==> config.mk <==
export PLATFORM = asap7
export DESIGN_NAME = spectag_recovery_ctrl_flat
export DESIGN_NICKNAME = d
export VERILOG_FILES = /design/src/rtl/spectag_recovery_ctrl_if.sv /design/src/rtl/spectag_recovery_ctrl.sv /design/src/flat_wrapper.sv
export SDC_FILE = /design/constraint.sdc
export NUM_CORES = 1
export LEC_CHECK = 0
export BUFFER_PORTS_ARGS = -buffer_cell BUFx2_ASAP7_75t_R
export CAP_MARGIN = 20
export CELL_PAD_IN_SITES_DETAIL_PLACEMENT = 1
export CELL_PAD_IN_SITES_GLOBAL_PLACEMENT = 2
export CORE_ASPECT_RATIO = 0.5
export CORE_UTILIZATION = 29
export CORNER = TC
export CTS_BUF_LIST = BUFx4_ASAP7_75t_R BUFx8_ASAP7_75t_R
export DETAILED_ROUTE_END_ITERATION = 12
export GPL_TIMING_DRIVEN = 0
export MAX_ROUTING_LAYER = M5
export PLACE_DENSITY_LB_ADDON = 0.12
export SYNTH_ARGS = -nofsm -noshare
export SYNTH_HDL_FRONTEND = slang
export SYNTH_SLANG_ARGS = --single-unit
==> constraint.sdc <==
# times in ps, capacitances in fF
create_clock -name clk -period 380 [get_ports clk]
set_input_delay 19 -clock clk [delete_from_list [all_inputs] [get_ports clk]]
set_output_delay 19 -clock clk [all_outputs]
set_load 1 [all_outputs]
==> src/rtl/spectag_recovery_ctrl_if.sv <==
// Resolution/allocation bus between dispatch, the branch unit and spectag_recovery_ctrl.
// The master drives requests and resolutions; the slave is the tag tracker.
interface spectag_recovery_ctrl_if #(
  parameter int SPECTAG_LEN = 5,
  parameter int ADDR_LEN    = 32
);
  logic                   alloc_req;
  logic                   alloc_gnt;
  logic [SPECTAG_LEN-1:0] alloc_tag;
  logic                   prsuccess;
  logic                   prmiss;
  logic [SPECTAG_LEN-1:0] br_spectag;
  logic [ADDR_LEN-1:0]    jmpaddr;
  logic                   redirect_valid;
  logic [ADDR_LEN-1:0]    redirect_pc;
  logic [SPECTAG_LEN-1:0] kill_mask;
  logic [SPECTAG_LEN-1:0] clear_mask;
  logic                   stall_fetch;
  logic [SPECTAG_LEN-1:0] live_tags;
  logic                   tag_err;

  modport master (
    output alloc_req, prsuccess, prmiss, br_spectag, jmpaddr,
    input  alloc_gnt, alloc_tag, redirect_valid, redirect_pc, kill_mask,
           clear_mask, stall_fetch, live_tags, tag_err
  );

  modport slave (
    input  alloc_req, prsuccess, prmiss, br_spectag, jmpaddr,
    output alloc_gnt, alloc_tag, redirect_valid, redirect_pc, kill_mask,
           clear_mask, stall_fetch, live_tags, tag_err
  );
endinterface

==> src/rtl/spectag_recovery_ctrl.sv <==
// Speculative tag allocator and branch-resolution recovery controller.
// Define SPECTAG_REDIRECT_REG_EN to register redirect/kill/clear outputs one cycle later.
module spectag_recovery_ctrl #(
  parameter int SPECTAG_LEN  = 5,
  parameter int ADDR_LEN     = 32,
  parameter int FLUSH_CYCLES = 2
) (
  input  logic                    clk,
  input  logic                    reset,
  spectag_recovery_ctrl_if.slave  bus
);
  localparam int CNT_W = (FLUSH_CYCLES > 2) ? $clog2(FLUSH_CYCLES) : 1;
  localparam logic [CNT_W-1:0] FLUSH_INIT = CNT_W'(FLUSH_CYCLES - 1);

  typedef enum logic {IDLE, FLUSH} state_t;

  state_t                 r_state, w_stateNext;
  logic [CNT_W-1:0]       r_cnt, w_cntNext;
  logic [SPECTAG_LEN-1:0] r_live, w_liveNext;
  logic [SPECTAG_LEN-1:0] r_next, w_nextNext;
  logic                   r_tagErr, w_tagErrNext;

  logic                   w_oneHot, w_tagLive, w_validMiss, w_validSucc, w_err;
  logic                   w_allocGnt;
  logic [SPECTAG_LEN-1:0] w_younger, w_kill, w_walk;
  logic                   w_stop;

  assign w_oneHot    = (bus.br_spectag != '0) &&
                       ((bus.br_spectag & (bus.br_spectag - 1'b1)) == '0);
  assign w_tagLive   = w_oneHot && ((bus.br_spectag & r_live) != '0);
  assign w_validMiss = bus.prmiss && !bus.prsuccess && w_tagLive;
  assign w_validSucc = bus.prsuccess && !bus.prmiss && w_tagLive;
  assign w_err       = (bus.prmiss || bus.prsuccess) && !(w_validMiss || w_validSucc);
  assign w_allocGnt  = bus.alloc_req && (r_state == IDLE) && !bus.prmiss &&
                       ((r_live & r_next) == '0);

  // Younger tags sit between the resolving tag and the next free slot, walking left.
  always_comb begin
    w_younger = '0;
    w_walk    = bus.br_spectag;
    w_stop    = 1'b0;
    for (int i = 1; i < SPECTAG_LEN; i++) begin
      w_walk = {w_walk[SPECTAG_LEN-2:0], w_walk[SPECTAG_LEN-1]};
      if (w_walk == r_next) w_stop = 1'b1;
      if (!w_stop) w_younger = w_younger | (w_walk & r_live);
    end
  end

  assign w_kill = bus.br_spectag | w_younger;

  // A mispredict overrides allocation and free in the same cycle.
  always_comb begin
    w_stateNext  = r_state;
    w_cntNext    = r_cnt;
    w_liveNext   = r_live;
    w_nextNext   = r_next;
    w_tagErrNext = r_tagErr | w_err;
    if (w_allocGnt) begin
      w_liveNext = w_liveNext | r_next;
      w_nextNext = {r_next[SPECTAG_LEN-2:0], r_next[SPECTAG_LEN-1]};
    end
    if (w_validSucc) w_liveNext = w_liveNext & ~bus.br_spectag;
    if (r_state == FLUSH) begin
      if (r_cnt == '0) w_stateNext = IDLE;
      else             w_cntNext   = r_cnt - 1'b1;
    end
    if (w_validMiss) begin
      w_liveNext  = r_live & ~w_kill;
      w_nextNext  = bus.br_spectag;
      w_stateNext = FLUSH;
      w_cntNext   = FLUSH_INIT;
    end
  end

  always_ff @(posedge clk) begin
    if (reset) begin
      r_state  <= IDLE;
      r_cnt    <= '0;
      r_live   <= '0;
      r_next   <= SPECTAG_LEN'(1);
      r_tagErr <= 1'b0;
    end else begin
      r_state  <= w_stateNext;
      r_cnt    <= w_cntNext;
      r_live   <= w_liveNext;
      r_next   <= w_nextNext;
      r_tagErr <= w_tagErrNext;
    end
  end

  assign bus.alloc_gnt = w_allocGnt;
  assign bus.alloc_tag = r_next;
  assign bus.live_tags = r_live;
  assign bus.tag_err   = r_tagErr;

`ifdef SPECTAG_REDIRECT_REG_EN
  logic                   r_redirValid;
  logic [ADDR_LEN-1:0]    r_redirPc;
  logic [SPECTAG_LEN-1:0] r_killMask, r_clearMask;

  always_ff @(posedge clk) begin
    if (reset) begin
      r_redirValid <= 1'b0;
      r_redirPc    <= '0;
      r_killMask   <= '0;
      r_clearMask  <= '0;
    end else begin
      r_redirValid <= w_validMiss;
      r_redirPc    <= w_validMiss ? bus.jmpaddr : '0;
      r_killMask   <= w_validMiss ? w_kill : '0;
      r_clearMask  <= w_validSucc ? bus.br_spectag : '0;
    end
  end

  assign bus.redirect_valid = r_redirValid;
  assign bus.redirect_pc    = r_redirPc;
  assign bus.kill_mask      = r_killMask;
  assign bus.clear_mask     = r_clearMask;
  assign bus.stall_fetch    = (r_state == FLUSH) || w_validMiss;
`else
  assign bus.redirect_valid = w_validMiss;
  assign bus.redirect_pc    = w_validMiss ? bus.jmpaddr : '0;
  assign bus.kill_mask      = w_validMiss ? w_kill : '0;
  assign bus.clear_mask     = w_validSucc ? bus.br_spectag : '0;
  assign bus.stall_fetch    = (r_state == FLUSH);
`endif
endmodule

==> src/flat_wrapper.sv <==
// flat-port wrapper written by rule: the top's interface ports become plain ports
module spectag_recovery_ctrl_flat 
#(
  parameter int SPECTAG_LEN  = 5,
  parameter int ADDR_LEN     = 32,
  parameter int FLUSH_CYCLES = 2
)
  (clk, reset, bus_alloc_req, bus_prsuccess, bus_prmiss, bus_br_spectag, bus_jmpaddr, bus_alloc_gnt, bus_alloc_tag, bus_redirect_valid, bus_redirect_pc, bus_kill_mask, bus_clear_mask, bus_stall_fetch, bus_live_tags, bus_tag_err);
  spectag_recovery_ctrl_if #(.SPECTAG_LEN(SPECTAG_LEN), .ADDR_LEN(ADDR_LEN)) bus_i ();
  input  logic clk;
  input  logic reset;
  input wire logic [$bits(bus_i.alloc_req)-1:0] bus_alloc_req;
  input wire logic [$bits(bus_i.prsuccess)-1:0] bus_prsuccess;
  input wire logic [$bits(bus_i.prmiss)-1:0] bus_prmiss;
  input wire logic [$bits(bus_i.br_spectag)-1:0] bus_br_spectag;
  input wire logic [$bits(bus_i.jmpaddr)-1:0] bus_jmpaddr;
  output wire logic [$bits(bus_i.alloc_gnt)-1:0] bus_alloc_gnt;
  output wire logic [$bits(bus_i.alloc_tag)-1:0] bus_alloc_tag;
  output wire logic [$bits(bus_i.redirect_valid)-1:0] bus_redirect_valid;
  output wire logic [$bits(bus_i.redirect_pc)-1:0] bus_redirect_pc;
  output wire logic [$bits(bus_i.kill_mask)-1:0] bus_kill_mask;
  output wire logic [$bits(bus_i.clear_mask)-1:0] bus_clear_mask;
  output wire logic [$bits(bus_i.stall_fetch)-1:0] bus_stall_fetch;
  output wire logic [$bits(bus_i.live_tags)-1:0] bus_live_tags;
  output wire logic [$bits(bus_i.tag_err)-1:0] bus_tag_err;
  assign bus_i.alloc_req = bus_alloc_req;
  assign bus_i.prsuccess = bus_prsuccess;
  assign bus_i.prmiss = bus_prmiss;
  assign bus_i.br_spectag = bus_br_spectag;
  assign bus_i.jmpaddr = bus_jmpaddr;
  assign bus_alloc_gnt = bus_i.alloc_gnt;
  assign bus_alloc_tag = bus_i.alloc_tag;
  assign bus_redirect_valid = bus_i.redirect_valid;
  assign bus_redirect_pc = bus_i.redirect_pc;
  assign bus_kill_mask = bus_i.kill_mask;
  assign bus_clear_mask = bus_i.clear_mask;
  assign bus_stall_fetch = bus_i.stall_fetch;
  assign bus_live_tags = bus_i.live_tags;
  assign bus_tag_err = bus_i.tag_err;
  spectag_recovery_ctrl #(.SPECTAG_LEN(SPECTAG_LEN), .ADDR_LEN(ADDR_LEN), .FLUSH_CYCLES(FLUSH_CYCLES)) u_core (.clk(clk), .reset(reset), .bus(bus_i));
endmodule
==> summary.txt, run 1 <==
Route
  – Routed vias: 2,626
  – Total Wirelength: 912 um
  – DR vias/cell: ~7
  – Final ANT Viol Nets: 0
  – Residual DRC: 0
  – First-pass DRT Iterations: 4
  – Routed wire per std cell: approximately 2.4 um
  – Starting DRC count in detailed routing: 57

Critical path
  – Crit-path most repeated cell: BUFx2
  – Crit path max fanout: 10
  – Crit path required time: about 360 ps
  – Crit-path slowest cell: DFFHQNx1
  – Critical path startpoint category: flop
  – Worst setup path class: flop to output pin
  – WP data arrival: around 340 ps
  – Critical path cell sequence: BUFx2 -> XOR2x2 -> AND5x2 -> BUFx6f -> OR3x1 -> OA211x2 -> AOI21x1 -> BUFx2
  – CP Capture Type: output pin
  – Slowest stage delay, CP: a little over 50 ps

Synth
  – Ys async rst share: 0
  – Mapped cell area: about 27 um^2
  – Distinct cells, synth: 35
  – Mean Syn Cell Area: around 0.12 um^2
  – Post-synthesis sequential area ratio: 0.143
  – Synthesis Warnings: 1
  – Synthesized Nets: about 270
  – Synth Instances: ~230
  – Primary flip-flop cell chosen by synthesis mapping: DFFHQNx1
  – Synthesized flop and latch total: 13

Timing
  – Fin Setup TNS: 0 ps
  – Fin crit share: 0.950
  – Tmin final: between 300 and 400 ps
  – RSZ-0062 raised after global routing: false
  – Worst-Margin Slew: around 60 ps
  – FMAX: approximately 2800 MHz
  – Worst setup margin: 19.1 ps
  – Final setup violation count: 0
  – Final hold vios: 0
  – Final slew viol count: 0
  – Skew final: between 2 and 2.5 ps
  – Slew margin rel.: 0.811

GRT
  – Largest net degree at the start of global routing: 11
  – GR peak layer: M2
  – First-pass GRT wire length: 1.37 mm
  – GR Util M2: 0.198
  – Total gr overflow: 0
  – M4 global-route usage: 0.0213
  – Number of global-route vias before repair: ~2,600
  – Grt M3 use: 0.143
  – GRT Util Overall: 0.103

Layout
  – Fin nets: 372
  – Antenna cell count: 0
  – Final instance area: approximately 36 um^2
  – Fraction of layout cells with a size suffix above 1: 0.568
  – Area growth from synthesis to layout: 34.0%

Power and ir drop
  – LEAKAGE: between 30 and 40 nW
  – PwrDens: 3750 nW/um^2
  – Total power draw: about 0.13 mW
  – VDD IR max: a little under 0.9 mV

Place
  – I/O Buffers: 94
  – Placed Area: ~35 um^2
  – DP HPWL: about 730 um
  – RePlAce Congestion: ~0.63
  – Place WS: a little under 50 ps

Floorplanning
  – Vert. Die Dim: approximately 8.8 um
  – Die area: between 100 and 150 um^2
  – Row cnt: 24
  – I/O pins: between 90 and 100
  – Initial Util: 0.304
  – Die Wd: ~16 um
  – Core Region: 87.5 um^2

Clock tree
  – Max clock buf depth: 2
  – TritonCTS Buffers: 3
  – Root Buffer: BUFx4
  – Worst-skew pair later-pin latency: roughly 51 ps
  – Post-CTS Resized: 0
  – Max H-tree Level: 1
  – Sink Count: 13
  – TritonCTS clock tree: done
  – Clock Pin Slew Worst Setup and Hold Paths: 20 ps

Min path
  – Tightest Hold Check Type: input port to flop

Outcome
  – Status: finished clean

Run
  – Reported max-cap violation count: 0
[cell usage after synthesis (6+ instances only)]
master,instances,area (um^2)
AND3x1,40,3.50
AND5x1,7,0.816
INVx1,19,0.831
OR3x1,17,1.49
DFFHQNx1,13,3.79
AOI21x1,8,0.933
BUFx3,7,0.612
OA21x2,11,1.12
AOI22x1,9,1.31
NAND2x1,12,1.05
BUFx6f,7,1.02
XOR2x2,20,3.21
BUFx2,8,0.583
OA211x2,6,0.700
[report_power, final]
| part | internal, mW | switching [mW] |
|---|---|---|
| Clock | 0.0189 | 0.0156 |
| Combinational | 0.0277 | 0.0281 |
| Sequential | 0.0422 | 0.00113 |
[state kept, by name, summed over array words and instances (netlist names)]
register,count
u_core.bus.alloc_tag,5
u_core.bus.live_tags,5
u_core.bus.stall_fetch,1
u_core.bus.tag_err,1
u_core.r_cnt,1
[metrics by stage]
step / std cells / util / hold slack, ps
floorplan: 227 / - / 13.7
global placement: 369 / 0.398 / 35.3
detailed placement: 369 / 0.398 / 35.4
CTS: 377 / 0.407 / 10.2
global route: 377 / 0.407 / 12.4
finish: 377 / 0.407 / 10.5
[critical path, delay by kind of cell, from the launching register on]
kind / cells / cell delay [ps]
flip-flops: 1 / 51
buffers and inverters: 3 / 84
AO/OA/AOI/OAI: 2 / 54
AND/OR/NAND/NOR: 2 / 65
XOR/XNOR: 1 / 34
[routing by layer]
layer  part of all wire  wire length, um  vias to the layer above
M7                    0                0                        -
M6                    0                0                        0
M5                0.037               34                        0
M4                 0.11               96                       33
M3                 0.41              376                      183
M2                 0.44              405                     1388
M1                    -                -                     1022
[cell type report]
| type | count | area [um^2] |
|---|---|---|
| buffer | 24 | 2.45 |
| inverter | 24 | 1.18 |
| multi-input combinational | 166 | 19.2 |
| sequential | 13 | 3.79 |
| clock buffer | 4 | 0.408 |
| fill | 605 | 51.9 |
| tap | 48 | 1.40 |
| timing repair buffer | 98 | 7.23 |
[worst paths after layout]
check,startpoint,endpoint,slack [ps],cells past startpoint
worst max register to register,u_core.bus.alloc_tag[4],u_core.bus.live_tags[4],83,6
worst max-delay path,u_core.bus.alloc_tag[4],bus_kill_mask[3],19,8
worst min-delay path,bus_br_spectag[4],u_core.bus.alloc_tag[4],10,3
worst min register to register,u_core.bus.tag_err,u_core.bus.tag_err,54,1
[logic make-up (layout without fill, tap and decap cells)]
kind of cell           after synthesis  in the layout  share of synthesized area
AND/OR/NAND/NOR                     98             98                      0.367
buffers and inverters               48            150                      0.137
XOR/XNOR                            21             21                      0.127
flip-flops                          13             13                      0.143
AO/OA/AOI/OAI                       47             47                      0.227
[cell usage in the layout, fill, tap and decap left out, drive strengths merged]
cell    instances
AND5           10
OR3            17
AOI211          1
OR2             4
NOR2            5
OA222           2
AOI221          1
AO21            1
XOR2           21
OR5             5
OAI21           1
INV            24
OA22            1
AND2            2
BUF           126
AO32            5
AND3           40
NOR3            2
NAND2          13
AOI21           8
AO31            1
DFFHQN         13
AOI22           9
OA211           6
OA21           11
[timing repair]
item / in CTS / in global routing
hold buffers: 2 / 0
setup endpoints to repair: 30 / 0
setup buffers: 2 / 0
hold endpoints to repair: 2 / 0
Power figures use the tool's default switching activity.
==> inputs of run 2 (changes only) <==
REMOVE_ABC_BUFFERS = 1   (was default)
==> run 2 against run 1 <==
Effect of this change:
- die area unchanged
- final area down 3.1%
- via count down 2.9%
- combinational power down 8.2%
- wire length down 6.4%
- largest power group unchanged
- highest routed layer unchanged
==> summary.txt, run 2 (synthesized netlist as in run 1, its figures left out) <==
Outcome
  – Status: finished clean

GRT
  – Largest net degree at the start of global routing: 20
  – GRT Util Overall: 0.0995
  – Total gr overflow: 0
  – First-pass GRT wire length: 1.32 mm
  – Number of global-route vias before repair: between 2,000 and 2,500

Route
  – DR vias/cell: 7.00
  – Routed wire per std cell: around 2.3 um
  – Residual DRC: 0
  – Final ANT Viol Nets: 0
  – Total Wirelength: roughly 850 um
  – Starting DRC count in detailed routing: 28
  – Routed vias: around 2,500
  – First-pass DRT Iterations: 2

Place
  – Placed instance count: ~360
  – DP HPWL: 671 um
  – I/O Buffers: 97
  – Place WS: 34.0 ps
  – RePlAce Congestion: between 0.5 and 0.6
  – Placed Area: 33.8 um^2

Timing
  – Tmin final: 365 ps
  – FMAX: about 2700 MHz
  – Worst setup margin: between 15 and 20 ps
  – RSZ-0062 raised after global routing: false
  – Final hold vios: 0
  – Slew margin rel.: 0.611
  – Final setup violation count: 0
  – Final slew viol count: 0
  – Fin crit share: 0.960
  – Skew final: slightly above 2 ps
  – Worst-Margin Slew: 124 ps

Layout
  – Most frequent cells in the layout: BUFx2, AND3x1, XOR2x2
  – Final instance area: 34.5 um^2
  – Fin nets: roughly 360
  – Fraction of layout cells with a size suffix above 1: 0.551
  – Leading cell type in the layout, fill and taps excluded: BUFx2
  – Area growth from synthesis to layout: 29.8%
  – Layout Cells excl Fill: ~360
  – Antenna cell count: 0

Critical path
  – Reg2reg start: u_core.bus.alloc_tag[1]
  – Critical path startpoint category: flop
  – CP Capture Type: output pin
  – R2r worst-path depth: 5
  – CP Launch Point: u_core.bus.alloc_tag[4]
  – Worst setup path class: flop to output pin
  – Worst R2R End: u_core.bus.live_tags[2]
  – WP data arrival: 346 ps
  – Crit path max fanout: 15
  – Crit path required time: 361 ps
  – R2R Setup Slk: 58 ps

Power and ir drop
  – VDD IR max: between 1 and 1.5 mV
  – PwrDens: 3700 nW/um^2
  – Total power draw: 0.128 mW
  – LEAKAGE: about 34 nW

Min path
  – Tightest Hold Check Type: input port to flop
  – Worst Hold Path EP: u_core.bus.tag_err
  – Hold Path Stages: 4
  – Hold_sp: reset

Clock tree
  – Sink Count: 13
  – Max H-tree Level: 1
  – TritonCTS clock tree: done
  – Worst-skew pair later-pin latency: 51 ps
  – Max clock buf depth: 2
  – Clock Pin Slew Worst Setup and Hold Paths: 20 ps
  – Root Buffer: BUFx4
  – Post-CTS Resized: 0
  – TritonCTS Buffers: 3

Floorplanning
  – Die Wd: approximately 16 um
  – Row cnt: 24
  – Vert. Die Dim: about 8.8 um
  – Initial Util: 0.304
  – Die area: 136 um^2
  – Core Region: ~87 um^2
  – I/O pins: 98

Run
  – Reported max-cap violation count: 0
## run 2: timing repair
item	4_1_cts	5_1_grt
setup buffers	2	0
hold buffers	2	0
endpoints found under the setup margin	19	0
hold endpoints to repair	2	0
## run 2: worst max path at each step
stage,end,depth (start not counted)
2_1_floorplan,u_core.bus.stall_fetch,6
3_3_place_gp,bus_kill_mask[0],6
3_5_place_dp,bus_redirect_pc[7],8
4_1_cts,bus_kill_mask[4],6
5_1_grt,bus_kill_mask[4],6
6_report,bus_kill_mask[4],6
## run 2: power by group
| group | switching, mW | total, mW | internal (mW) |
|---|---|---|---|
| combinational | 0.0257 | 0.0512 | 0.0256 |
| clock | 0.0165 | 0.0315 | 0.0150 |
| sequential | 0.00265 | 0.0448 | 0.0422 |
## run 2: per-stage QoR
stage	hold slack [ps]	TNS [ps]	utilization
2_1_floorplan	13.7	-3186	-
4_1_cts	9.63	0	0.395
6_report	9.60	0	0.395
3_3_place_gp	34.5	-7531	0.373
3_5_place_dp	35.3	0	0.387
5_1_grt	9.76	0	0.395
## run 2: area by class of cell
type                       instances  area (um^2)
fill                             585         53.0
multi-input combinational        166         19.2
timing repair buffer             109         8.62
sequential                        13         3.79
tap                               48         1.40
inverter                          24         1.18
clock buffer                       3        0.306
clock inverter                     1       0.0583
## run 2: critical path, cell delays in order (launching register included)
cell and delay [ps]:
DFFHQNx1 88, XOR2x2 46, AND5x2 44, OR3x1 35, OA211x2 40, AOI21x1 14
BUFx2 23
## run 2: per-layer routing
layer,up-vias,global-route usage,routed length [um],share of wire
M1,996,-,-,-
M2,1380,0.191,399,0.47
M3,148,0.131,334,0.39
M4,25,0.0325,96,0.11
M5,0,0.0193,24,0.028
M6,0,-,0,0
M7,-,-,0,0
